===== src/rtl/mem_stage.sv =====
// Memory-access stage of the RV32I pipeline: data-memory req/ack access, load alignment,
// store lane steering, MEM/WB register and branch/jump redirect. Optional: MEM_MISALIGN_TRAP_EN.
module mem_stage #(
    parameter int ADDR_W = 32
) (
    input  logic              clk,
    input  logic              reset,
    input  logic              in_valid,
    input  logic [31:0]       alu_result,
    input  logic [31:0]       rs2_val,
    input  logic [31:0]       ia_add4,
    input  logic [31:0]       comp_result,
    input  logic [2:0]        mem_op,
    input  logic              mem_read,
    input  logic              mem_write,
    input  logic              branch,
    input  logic              jmp,
    input  logic [4:0]        rd,
    input  logic              wb_enable,
    output logic              stall,
    output logic              dmem_req,
    output logic              dmem_we,
    output logic [ADDR_W-1:0] dmem_addr,
    output logic [31:0]       dmem_wdata,
    output logic [3:0]        dmem_be,
    input  logic [31:0]       dmem_rdata,
    input  logic              dmem_ack,
    output logic              wb_valid,
    output logic [4:0]        wb_rd,
    output logic              wb_we,
    output logic [31:0]       wb_data,
    output logic              redirect,
    output logic [31:0]       redirect_target
`ifdef MEM_MISALIGN_TRAP_EN
    ,
    output logic              misalign
`endif
);

    typedef enum logic {S_IDLE, S_REQ} state_t;

    state_t            r_state;
    logic              r_dmem_req;
    logic              r_dmem_we;
    logic [ADDR_W-1:0] r_dmem_addr;
    logic [31:0]       r_dmem_wdata;
    logic [3:0]        r_dmem_be;
    logic              r_wb_valid;
    logic [4:0]        r_wb_rd;
    logic              r_wb_we;
    logic [31:0]       r_wb_data;
    logic              r_redirect;
    logic [31:0]       r_redirect_target;

    logic [1:0]  w_a;
    logic        w_is_mem;
    logic        w_trap;
    logic        w_start;
    logic [3:0]  w_store_be;
    logic [31:0] w_store_wdata;
    logic [31:0] w_shifted;
    logic [31:0] w_load_data;
    logic [31:0] w_wb_data;
    logic        w_wb_we;
    logic        w_redirect;
    logic [31:0] w_target;

    assign w_a      = alu_result[1:0];
    assign w_is_mem = mem_read | mem_write;

`ifdef MEM_MISALIGN_TRAP_EN
    logic w_misaligned;
    logic r_misalign;

    // H/HU straddling a word, or W not on a word boundary.
    assign w_misaligned = ((mem_op[1:0] == 2'b01) && (w_a == 2'd3)) ||
                          ((mem_op == 3'b010) && (w_a != 2'd0));
    assign w_trap       = in_valid & w_is_mem & w_misaligned;
    assign misalign     = r_misalign;
`else
    assign w_trap = 1'b0;
`endif

    assign w_start = in_valid & w_is_mem & ~w_trap;

    // Store lane steering; codes other than B/H fall back to a full word.
    // NOTE: every always_comb output gets a default first so no latch is inferred.
    always_comb begin
        w_store_be    = 4'b1111;
        w_store_wdata = rs2_val;
        case (mem_op)
            3'b000: begin
                w_store_be    = 4'b0001 << w_a;
                w_store_wdata = {4{rs2_val[7:0]}};
            end
            3'b001: begin
                w_store_be    = 4'b0011 << w_a;
                w_store_wdata = {2{rs2_val[15:0]}};
            end
            default: ;
        endcase
    end

    assign w_shifted = dmem_rdata >> {w_a, 3'b000};

    always_comb begin
        w_load_data = w_shifted;
        case (mem_op)
            3'b000:  w_load_data = {{24{w_shifted[7]}}, w_shifted[7:0]};
            3'b001:  w_load_data = {{16{w_shifted[15]}}, w_shifted[15:0]};
            3'b100:  w_load_data = {24'd0, w_shifted[7:0]};
            3'b101:  w_load_data = {16'd0, w_shifted[15:0]};
            default: ;
        endcase
    end

    assign w_wb_data  = mem_read ? w_load_data : (jmp ? ia_add4 : alu_result);
    assign w_wb_we    = wb_enable & (rd != 5'd0) & ~mem_write;
    assign w_redirect = jmp | (branch & comp_result[0]);
    assign w_target   = {alu_result[31:1], 1'b0};

    // Execute holds its inputs while stalled, so the ack cycle still sees the original op.
    assign stall = (r_state == S_IDLE) ? w_start : ~dmem_ack;

    // NOTE: sequential state uses non-blocking assignments only.
    always_ff @(posedge clk or negedge reset) begin
        if (!reset) begin
            r_state           <= S_IDLE;
            r_dmem_req        <= 1'b0;
            r_dmem_we         <= 1'b0;
            r_dmem_addr       <= '0;
            r_dmem_wdata      <= '0;
            r_dmem_be         <= '0;
            r_wb_valid        <= 1'b0;
            r_wb_rd           <= '0;
            r_wb_we           <= 1'b0;
            r_wb_data         <= '0;
            r_redirect        <= 1'b0;
            r_redirect_target <= '0;
`ifdef MEM_MISALIGN_TRAP_EN
            r_misalign        <= 1'b0;
`endif
        end else begin
            case (r_state)
                S_IDLE: begin
                    if (w_start) begin
                        r_state      <= S_REQ;
                        r_dmem_req   <= 1'b1;
                        r_dmem_we    <= mem_write;
                        r_dmem_addr  <= {alu_result[ADDR_W-1:2], 2'b00};
                        r_dmem_wdata <= w_store_wdata;
                        r_dmem_be    <= w_store_be;
                        r_wb_valid   <= 1'b0;
                        r_wb_we      <= 1'b0;
                        r_redirect   <= 1'b0;
`ifdef MEM_MISALIGN_TRAP_EN
                        r_misalign   <= 1'b0;
`endif
                    end else begin
                        r_wb_valid        <= in_valid;
                        r_wb_rd           <= rd;
                        r_wb_we           <= in_valid & w_wb_we & ~w_trap;
                        r_wb_data         <= w_wb_data;
                        r_redirect        <= in_valid & w_redirect;
                        r_redirect_target <= w_target;
`ifdef MEM_MISALIGN_TRAP_EN
                        r_misalign        <= w_trap;
`endif
                    end
                end
                S_REQ: begin
                    if (dmem_ack) begin
                        r_state           <= S_IDLE;
                        r_dmem_req        <= 1'b0;
                        r_dmem_we         <= 1'b0;
                        r_wb_valid        <= 1'b1;
                        r_wb_rd           <= rd;
                        r_wb_we           <= w_wb_we;
                        r_wb_data         <= w_wb_data;
                        r_redirect        <= w_redirect;
                        r_redirect_target <= w_target;
                    end
                end
                default: r_state <= S_IDLE;
            endcase
        end
    end

    assign dmem_req        = r_dmem_req;
    assign dmem_we         = r_dmem_we;
    assign dmem_addr       = r_dmem_addr;
    assign dmem_wdata      = r_dmem_wdata;
    assign dmem_be         = r_dmem_be;
    assign wb_valid        = r_wb_valid;
    assign wb_rd           = r_wb_rd;
    assign wb_we           = r_wb_we;
    assign wb_data         = r_wb_data;
    assign redirect        = r_redirect;
    assign redirect_target = r_redirect_target;

endmodule

===== config.mk =====
export PLATFORM = asap7
export DESIGN_NAME = mem_stage
export DESIGN_NICKNAME = d
export VERILOG_FILES = /design/src/rtl/mem_stage.sv
export SDC_FILE = /design/constraint.sdc
export NUM_CORES = 1
export LEC_CHECK = 0
export BUFFER_PORTS_ARGS = -buffer_cell BUFx2_ASAP7_75t_R
export CAP_MARGIN = 20
export CORE_MARGIN = 1.2
export CORE_UTILIZATION = 42
export CORNER = TC
export CTS_CLUSTER_SIZE = 16
export DETAILED_ROUTE_END_ITERATION = 8
export PLACE_DENSITY = 0.69
export REMOVE_ABC_BUFFERS = 1
export SLEW_MARGIN = 15
export SYNTH_ARGS = -nofsm -noshare
export SYNTH_HDL_FRONTEND = slang
export SYNTH_SLANG_ARGS = --single-unit

===== constraint.sdc =====
# times in ps, capacitances in fF
create_clock -name clk -period 495 [get_ports clk]
set_input_delay 123.75 -clock clk [delete_from_list [all_inputs] [get_ports clk]]
set_output_delay 123.75 -clock clk [all_outputs]
set_load 3 [all_outputs]

* Word-level counts from Yosys, hierarchy flattened *
Cells that the tools add are included.

storage, ports and cells
  flip-flop bits (word level) = 141
  memories kept = 0
  RAM bits = 0
  ROM bits = 0
  latch bits = 0
  input bits = 177

operators by class
  $add $sub $neg = 0
  multipliers = 0
  divide/modulo/power cells = 0
  equality and inequality tests = 6
  muxes and demuxes = 32
  shift operators = 3
  magnitude comparators = 0
  reduce and logical (&&, ||, !) cells = 5
  bitwise operators = 11

operator list
  kind                                             number
  2-to-1 mux 32 bit                                6
  case mux 32 bit (2 select lines)                 3
  case mux 32 bit (4 select lines)                 1
  >> shifter 32 x 5 -> 32 bit                      1
  2-to-1 mux 1 bit                                 12
  case mux 1 bit (2 select lines)                  6
  2-to-1 mux 5 bit                                 2
  case mux 5 bit (2 select lines)                  1
  case mux 4 bit (2 select lines)                  1
  bitwise AND 1 bit                                6
  == test 3 bit, second input constant             2
  != test 2 bit, second input constant             3
  AND reduction 2 bit                              3
  nonzero test 5 bit                               1
  << shifter 1 x 2 -> 4 bit, first input constant  1
  << shifter 2 x 2 -> 4 bit, first input constant  1
  == test 3 x 1 -> 1 bit, second input constant    1
  logical NOT 3 bit                                1
  NOT 1 bit                                        3
  bitwise OR 1 bit                                 2

* Depth between registers and ports, before layout *
Gate-level depths: netlist (run 1).

  depth after elaboration = 6
  depth in mapped cells = 8

* Worst setup path after synthesis (run 1) *
No wires, ideal clock.

  kind = input to output
  from = in in_valid
  to = out stall
  path slack = 116.5 ps
  data required time = 371.2 ps
  stages = 5
  buffers on the path = 2
  data arrival time = 254.7 ps
  cell sequence = OA211x2 NOR2x2 INVx2 BUFx3 BUFx4f

between the ends
  word-level cells in the longest chain between the ends = 2

RTL lines
  what                RTL line  source
  start: declaration  8         input logic in_valid,
  bitwise AND 1 bit   84        assign w_start = in_valid & w_is_mem & ~w_trap;
  2-to-1 mux 1 bit    123       assign stall = (r_state == S_IDLE) ? w_start : ~dmem_ack;
  end: declaration    20        output logic stall,

Every way passes these cells.

* Worst setup path in the final report (run 1) *
  from = reg r_state
  to = out stall

between the ends
  word-level cells in the longest chain between the ends = 1

RTL lines
  what                      RTL line  source
  start: declaration        42        state_t r_state;
  start signal: assignment  128       r_state <= S_IDLE;
  start signal: assignment  147       r_state <= S_REQ;
  start signal: assignment  173       r_state <= S_IDLE;
  2-to-1 mux 1 bit          123

Every way passes these cells.

==> flow_summary.ini, run 1 <==
[status]
status = finished clean

[floorplan]
dieWidth_um = 19.1
die_area_um2 = 365
start_util_pct = 42.9
core_um2 = 274
ios = 320
row_count = 61
die_y_um = 19.1

[detailed_routing]
m4_length_um = 427
m2Wirelength_um = 1170
drtIter0Drc = 224
drc = 0
routed-wl-m3_um = 1360
drtAntennaViolNets = 0
routedWlPerCell_um = 2.24
wl_um = 3180
vias = 9477
drt-vias-per-instance = 6.66
first_pass_iters = 4

[synth]
synth.distinct_cells = 31
yosys_warnings = 1
yosysTopAreaCellShare_pct = 45.2
synth_seq_cells = 140
ys_seq_area_share_pct = 45.2
syn_area_um2 = 117
avgSynthCellArea_um2 = 0.131
synthTopCellsByArea = DFFASRHQNx1 45%, AO21x1 8.9%, AND2x2 7.5%
netlist_instances = 895
synth_area_leader_cell = DFFASRHQNx1

[cts]
cts-resized-gates = 0
clk_latency_ps = 83
cts_max_path_buffers = 2
cts_sinks = 140
cts_hold_buf = 0
cts-root-buf = BUFx4
cts-buffers-inserted = 17
cts_setup_buffers = 0
htreeDepth = 4
cts_tree = done
path_clk_slew_ps = 16

[sta]
finClkSkew_ps = 4.31
rsz0062_at_grt = false
period_share_pct = 81.7
hold_viol_final = 0
period_needed_ps = 405
slew_violations = 0
final.setup.worst_slack_ps = 90.4
fmax_ghz = 2.47
setup_viol = 0
relSlewSlack_pct = 21.0
tightest_slew_ps = 253

[setup_path]
setup.worst_path.start_class = flip-flop
rr_worst_depth = 7
worstPathRequired_ps = 371
worst-path-max-fanout = 7
rrSetupSlack_ps = 132
critPathArrivalTime_ps = 281
r2r-end = wb_data[15]
path_class = reg2out
cp-end-kind = output pin
worstReg2RegStart = r_state

[cells_and_area]
antenna_cells = 0
stdcell_count = 1422
fin_util_pct = 54.4
final_cell_mix = 285 x BUFx2, 170 x INVx1, 140 x DFFASRHQNx1, 140 x TIEHIx1, 120 x AO21x1
layout_commonest_cell = BUFx2
area_delta_synth_final_pct = 27.0
finalNetCount = 1466
drive_gt1_share_pct = 38.4

[power]
irDropWorstVdd_mv = 3.76
p_total_uw = 1150
p_leak_uw = 0.0997
p_per_area_nw_per_um2 = 7730

[placement]
numPortBuffers = 285
dpl.hpwl_um = 2330
gp_congestion = 0.546
dpl_worst_slack_ps = 87.1
place_inst = 1392

[global_routing]
grt_pass1_vias = 8696
grt_max_degree = 86
grt_usage_pct = 10.4
grt_pass1_wl_um = 4770
grt_overflow = 0

[worst_hold_path]
hold_depth = 1
whs_endpoint = wb_valid
hold_path_class = reg2reg
min_from = wb_valid

[run]
cap_violations = 0
[per-layer routing]
layer  up-vias  part of all wire [%]  global-route usage, %
M1        3529                     -                      -
M2        5112                    37                   23.2
M3         664                    43                   18.6
M4         164                    13                   5.42
M5           4                   6.8                   4.52
M6           4                     0                      0
M7           -                     0                      0
[logic make-up (layout without fill, tap and decap cells)]
| kind of cell | count (synthesis) | after routing | share of synthesized area [%] |
|---|---|---|---|
| AOI/OAI and AO/OA | 274 | 274 | 25.3 |
| buffers and inverters | 240 | 504 | 11.2 |
| and+or+nand+nor | 239 | 239 | 18.2 |
| DFF | 140 | 140 | 45.2 |
| other | 2 | 143 | 0.0745 |
[per-stage QoR]
stage / hold WS [ps] / area [µm²] / TNS [ps]
after global placement: 57.5 / 144 / 0
final: 57.1 / 149 / 0
after CTS: 57.3 / 149 / 0
after global routing: 56.0 / 149 / 0
after detailed placement: 57.7 / 144 / 0
after floorplan: 55.2 / 118 / -6697
[cells in the mapped netlist, drive strengths merged]
cell type / n
AO21: 120
AO32: 2
OA21: 7
INV: 173
AOI211: 7
AND3: 2
AND2: 100
OR2: 2
AO221: 1
TIEHI: 1
NAND2: 94
OR4: 1
AOI21: 64
OA211: 55
AOI221: 9
AOI22: 2
TIELO: 1
BUF: 67
AND4: 23
OR5: 1
OR3: 10
DFFASRHQN: 140
NOR2: 6
AO22: 7
[critical path, stage by stage (launching register included)]
cell         delay, ps
DFFASRHQNx1         82
OA211x2             60
NOR2x2              17
INVx3               10
BUFx2               26
[report_power, final]
| part | internal, µW | total (µW) | switching, µW |
|---|---|---|---|
| clock | 175 | 317 | 142 |
| combinational | 176 | 420 | 244 |
| sequential | 382 | 415 | 32.8 |
| total | 733 | 1150 | 419 |
[state kept, by name (all words and copies together), names as in the netlist, 4 cells and up]
| signal | cells |
|---|---|
| dmem_wdata | 32 |
| dmem_addr | 30 |
| wb_data | 32 |
| dmem_be | 4 |
| wb_rd | 5 |
| redirect_target | 31 |
[how the worst max path moves through the flow]
| stage | from | end | slack [ps] | cells after the start |
|---|---|---|---|---|
| finish | r_state | stall | 90 | 4 |
| global route | r_state | stall | 77 | 4 |
| global placement | mem_read | wb_data[13] | 89 | 6 |
| CTS | r_state | stall | 86 | 4 |
| floorplan | in_valid | stall | -150 | 3 |
| detailed placement | mem_read | wb_data[14] | 87 | 6 |
[layout make-up]
class / instances / area, µm²
clock buffer: 21 / 4.02
clock inverter: 9 / 0.758
fill: 1539 / 125
inverter: 173 / 7.65
multi-input combinational: 513 / 51.1
sequential: 140 / 53.1
tap: 122 / 3.56
tie: 143 / 6.25
timing repair buffer: 301 / 22.7
(Power assumes the default switching activity.)
==> run 2, diff against run 1 <==
--- a/config.mk
+++ b/config.mk
@@ -12,7 +12,7 @@
 export CORNER = TC
 export CTS_CLUSTER_SIZE = 16
 export DETAILED_ROUTE_END_ITERATION = 8
-export PLACE_DENSITY = 0.69
+export PLACE_DENSITY = 0.72
 export REMOVE_ABC_BUFFERS = 1
 export SLEW_MARGIN = 15
 export SYNTH_ARGS = -nofsm -noshare
==> constraint.sdc (replaced) <==
# times in ps, capacitances in fF
create_clock -name clk -period 330 [get_ports clk]
set_input_delay 82.5 -clock clk [delete_from_list [all_inputs] [get_ports clk]]
set_output_delay 82.5 -clock clk [all_outputs]
set_load 3 [all_outputs]
==> run 2 against run 1 <==
Clock skew grew 0.20 ps. Cell area grew 2.7%. Final cell count grew 2.5%.
==> flow_summary.ini, run 2 (synthesis gave the netlist of run 1 again) <==
[floorplan]
die_y_um = 19.1
start_util_pct = 42.9
row_count = 61
dieWidth_um = 19.1
ios = 320
core_um2 = 274
die_area_um2 = 365

[cells_and_area]
area_delta_synth_final_pct = 30.4
antenna_cells = 0
multiInputGateArea_um2 = 51.1
stdcell_count = 1458
fin_util_pct = 55.9
finalNetCount = 1500
drive_gt1_share_pct = 40.1
nFillCells = 1570
final_cell_mix = 285 x BUFx2, 170 x INVx1, 140 x DFFASRHQNx1, 140 x TIEHIx1, 120 x AO21x1
regArea_um2 = 53.1
layout_commonest_cell = BUFx2

[worst_hold_path]
hold_path_class = in2async

[sta]
hold_viol_final = 0
rsz0062_at_grt = true
setup_viol = 0
period_share_pct = 96.8
fmax_ghz = 3.13
whs_ps = 11.6
period_needed_ps = 319
relSlewSlack_pct = 64.0
slew_violations = 0
tightest_slew_ps = 115
finClkSkew_ps = 4.51

[cts]
cts_sinks = 140
cts_hold_buf = 0
htreeDepth = 4
cts-buffers-inserted = 17
clk_latency_ps = 84
path_clk_slew_ps = 18
cts-root-buf = BUFx4
cts_tree = done
cts_max_path_buffers = 2

[setup_path]
startpoint = r_state
r2r-end = redirect_target[10]
cp-end-kind = output pin
critPathArrivalTime_ps = 237
setup.worst_path.start_class = flip-flop
worstPathRequired_ps = 248
rrSetupSlack_ps = 22
path_class = reg2out
worst-path-max-fanout = 3
rr_worst_depth = 8
worstReg2RegStart = r_state

[status]
status = finished clean

[detailed_routing]
m2Wirelength_um = 1120
routedWlPerCell_um = 2.19
m4_length_um = 475
drt-vias-per-instance = 6.69
vias = 9751
routed-wl-m3_um = 1370
drtIter0Drc = 222
drtAntennaViolNets = 0
wl_um = 3190
first_pass_iters = 4
drc = 0

[power]
p_per_area_nw_per_um2 = 11400
irDropWorstVdd_mv = 5.30
p_leak_uw = 0.105

[global_routing]
grt_max_degree = 50
grt_usage_pct = 10.4
grt_overflow = 0
grt_pass1_wl_um = 4790
grt_pass1_vias = 9035

[placement]
dpl.hpwl_um = 2480
place_inst = 1421
gp_congestion = 0.550
numPortBuffers = 285

[run]
cap_violations = 0
## run 2: final cells by class
| cell class | instances | area share [%] |
|---|---|---|
| Clock buffer | 21 | 2.54 |
| Clock inverter | 11 | 0.686 |
| Inverter | 173 | 5.00 |
| Multi-Input combinational cell | 513 | 33.4 |
| Sequential cell | 140 | 34.7 |
| Tap cell | 122 | 2.32 |
| Tie cell | 143 | 4.09 |
| Timing Repair Buffer | 335 | 17.3 |
## run 2: per-layer routing
metal,vias to the layer above,GRT usage [%],part of all wire [%]
M1,3599,-,-
M2,5268,22.8,35
M3,706,18.7,43
M4,174,5.78,15
M5,2,4.57,7.0
M6,2,0,0
M7,-,0,0
## run 2: how the worst max path moves through the flow
stage / to / slack (ps) / cells after the start
2_1_floorplan: wb_data[15] / -244 / 6
3_3_place_gp: wb_data[24] / 19 / 7
3_5_place_dp: wb_data[24] / 18 / 7
4_1_cts: stall / 1 / 5
5_1_grt: stall / -2 / 4
6_report: stall / 11 / 4
## run 2: timing repair
| action | CTS | global route |
|---|---|---|
| gates cloned | 0 | 0 |
| pin swaps | 2 | 2 |
| setup buffers | 2 | 3 |
| endpoints found under the setup margin | 1 | 1 |
| gates resized for setup | 0 | 4 |
## run 2: through the flow
step,instance area (µm²),setup WS (ps),total power [µW],setup TNS (ps)
floorplan,118,-244,1030,-17905
global placement,148,18.8,1270,0
detailed placement,148,17.7,1280,0
CTS,153,0.951,1760,0
global route,153,-1.85,1810,-1.85
finish,153,10.5,1750,0
## run 2: report_power, final
group | switching (µW) | internal, µW | total, µW
combinational | 370 | 281 | 651
sequential | 49.2 | 572 | 622
clock | 222 | 258 | 480
total | 642 | 1110 | 1750
## run 2: critical path, stage by stage (launching register included)
cell         delay [ps]
DFFASRHQNx1          59
OA211x2              49
NOR2x2               16
INVx3                10
BUFx6f               18
==> run 3, diff against run 2 <==
--- a/config.mk
+++ b/config.mk
@@ -10,6 +10,7 @@
 export CORE_MARGIN = 1.2
 export CORE_UTILIZATION = 42
 export CORNER = TC
+export CTS_BUF_LIST = BUFx4_ASAP7_75t_R
 export CTS_CLUSTER_SIZE = 16
 export DETAILED_ROUTE_END_ITERATION = 8
 export PLACE_DENSITY = 0.72
==> run 3 against run 2 <==
Maximum frequency grew 1.3%. Sequential power down 0.6%. Combinational power about the same. Critical endpoint unchanged. Die area is the same. Global-route usage about the same. Final cell count about the same. Flip-flop and latch count unchanged.
==> flow_summary.ini, run 3 (synthesis gave the netlist of run 1 again) <==
[status]
status = finished clean

[sta]
rsz0062_at_grt = false
tightest_slew_ps = 116
relSlewSlack_pct = 63.8
period_share_pct = 95.6
hold_viol_final = 0
slew_violations = 0
period_needed_ps = 315
fmax_ghz = 3.17
whs_ps = 17.9
finClkSkew_ps = 4.79
setup_viol = 0

[detailed_routing]
drt-vias-per-instance = 6.65
wl_um = 3180
vias = 9683
drtAntennaViolNets = 0
routedWlPerCell_um = 2.18
drtIter0Drc = 250
first_pass_iters = 4
drc = 0

[setup_path]
crit_chain = OA211x2 > NOR2x2 > INVx3 > BUFx3
worst-path-max-fanout = 3
slowest_delay_ps = 62
path_class = reg2out
path_delay_family = flip-flops
worstPathRequired_ps = 248
cp_num_buf_inv = 2
rrSetupSlack_ps = 16
rr_worst_depth = 8
critPathArrivalTime_ps = 233
worstReg2RegStart = r_state
r2r-end = wb_data[0]
setup.worst_path.start_class = flip-flop
critPathSlowestCell = DFFASRHQNx1
cp-end-kind = output pin

[cells_and_area]
final_cell_mix = 283 x BUFx2, 170 x INVx1, 140 x DFFASRHQNx1, 140 x TIEHIx1, 120 x AO21x1
stdcell_count = 1457
fin_util_pct = 55.2
area_delta_synth_final_pct = 28.7
antenna_cells = 0
drive_gt1_share_pct = 40.1
finalNetCount = 1499
layout_commonest_cell = BUFx2

[global_routing]
grt_overflow = 0
grt_max_degree = 50
grt_pass1_wl_um = 4780
grt_pass1_vias = 9030
grt_usage_pct = 10.4

[cts]
cts_tree = done
path_clk_slew_ps = 28
cts-buffers-inserted = 17
cts_hold_buf = 0
clk_latency_ps = 75
cts_max_path_buffers = 2
cts-root-buf = BUFx4
cts_sinks = 140
htreeDepth = 4

[worst_hold_path]
hold_path_class = in2async

[floorplan]
row_count = 61
die_area_um2 = 365
ios = 320
start_util_pct = 42.9
die_y_um = 19.1
core_um2 = 274
dieWidth_um = 19.1

[power]
p_switching_uw = 624
clkPwrFrac_pct = 20.6
p_leak_uw = 0.102
p_int_uw = 971
p_per_area_nw_per_um2 = 10600
power.share.sequential_pct = 38.7
switching_share_pct = 39.1
irDropWorstVdd_mv = 4.85
pwr-share-comb_pct = 40.7

[run]
cap_violations = 0

[placement]
numPortBuffers = 285
dpl.hpwl_um = 2480
place_inst = 1421
gp_congestion = 0.550
==> run 3: changes by cell type in the layout (fill, tap and decap cells not counted) <==
cell	previous run	this run
BUFx10	18	1
BUFx4	2	20
BUFx6f	14	13
INVx2	1	3
BUFx2	285	283
BUFx8	1	0
==> run 3: power groups by stage <==
stage / clock (µW) / sequential (µW) / combinational (µW)
detailed placement: 0 / 631 / 649
global placement: 0 / 629 / 645
floorplan: 0 / 625 / 406
global route: 348 / 624 / 683
finish: 328 / 618 / 649
CTS: 334 / 618 / 653
==> run 3: worst register-to-register path, stage delays in order (launching register included) <==
cell	delay [ps]
DFFASRHQNx1	62
BUFx3	29
NOR2x2	16
NOR2x2	15
BUFx3	19
BUFx3	19
BUFx6f	25
OA211x2	95
AOI21x1	14
==> run 3: how the worst max path moves through the flow <==
stage / to / from / depth (start not counted) / slack [ps]
floorplan: wb_data[15] / r_state / 6 / -244
global placement: wb_data[24] / alu_result[0] / 7 / 19
detailed placement: wb_data[24] / alu_result[0] / 7 / 18
CTS: stall / r_state / 5 / 6
global route: stall / r_state / 4 / 1
finish: stall / r_state / 4 / 15
==> run 3: through the flow <==
stage          worst slack, ps  TNS (ps)  total power, µW  area, µm²
5_1_grt                   1.16         0             1650        151
6_report                  14.6         0             1600        151
2_1_floorplan             -244    -17905             1030        118
3_5_place_dp              17.7         0             1280        148
3_3_place_gp              18.8         0             1270        148
4_1_cts                   5.86         0             1610        151
==> run 3: what timing repair did <==
action,in CTS,in global routing
endpoints found under the setup margin,1,1
gates resized for setup,0,2
setup buffers,2,2
pin swaps,2,2
==> run 3: layout make-up <==
type / instances / area (µm²)
fillers: 1579 / 123
clock buffers: 19 / 1.94
repair buffers: 334 / 26.3
flip-flops and latches: 140 / 53.1
well taps: 122 / 3.56
inverters: 173 / 7.65
tie cells: 143 / 6.25
multi-input cells: 513 / 51.1
clock inverters: 13 / 1.17
==> run 3: routing by layer <==
metal  track usage (%)  vias up  wire (µm)
M5                4.37        2        217
M4                5.87      167        477
M6                   0        2          0
M1                   -     3597          -
M2                22.8     5213       1120
M3                18.6      702       1360
M7                   0        -          0
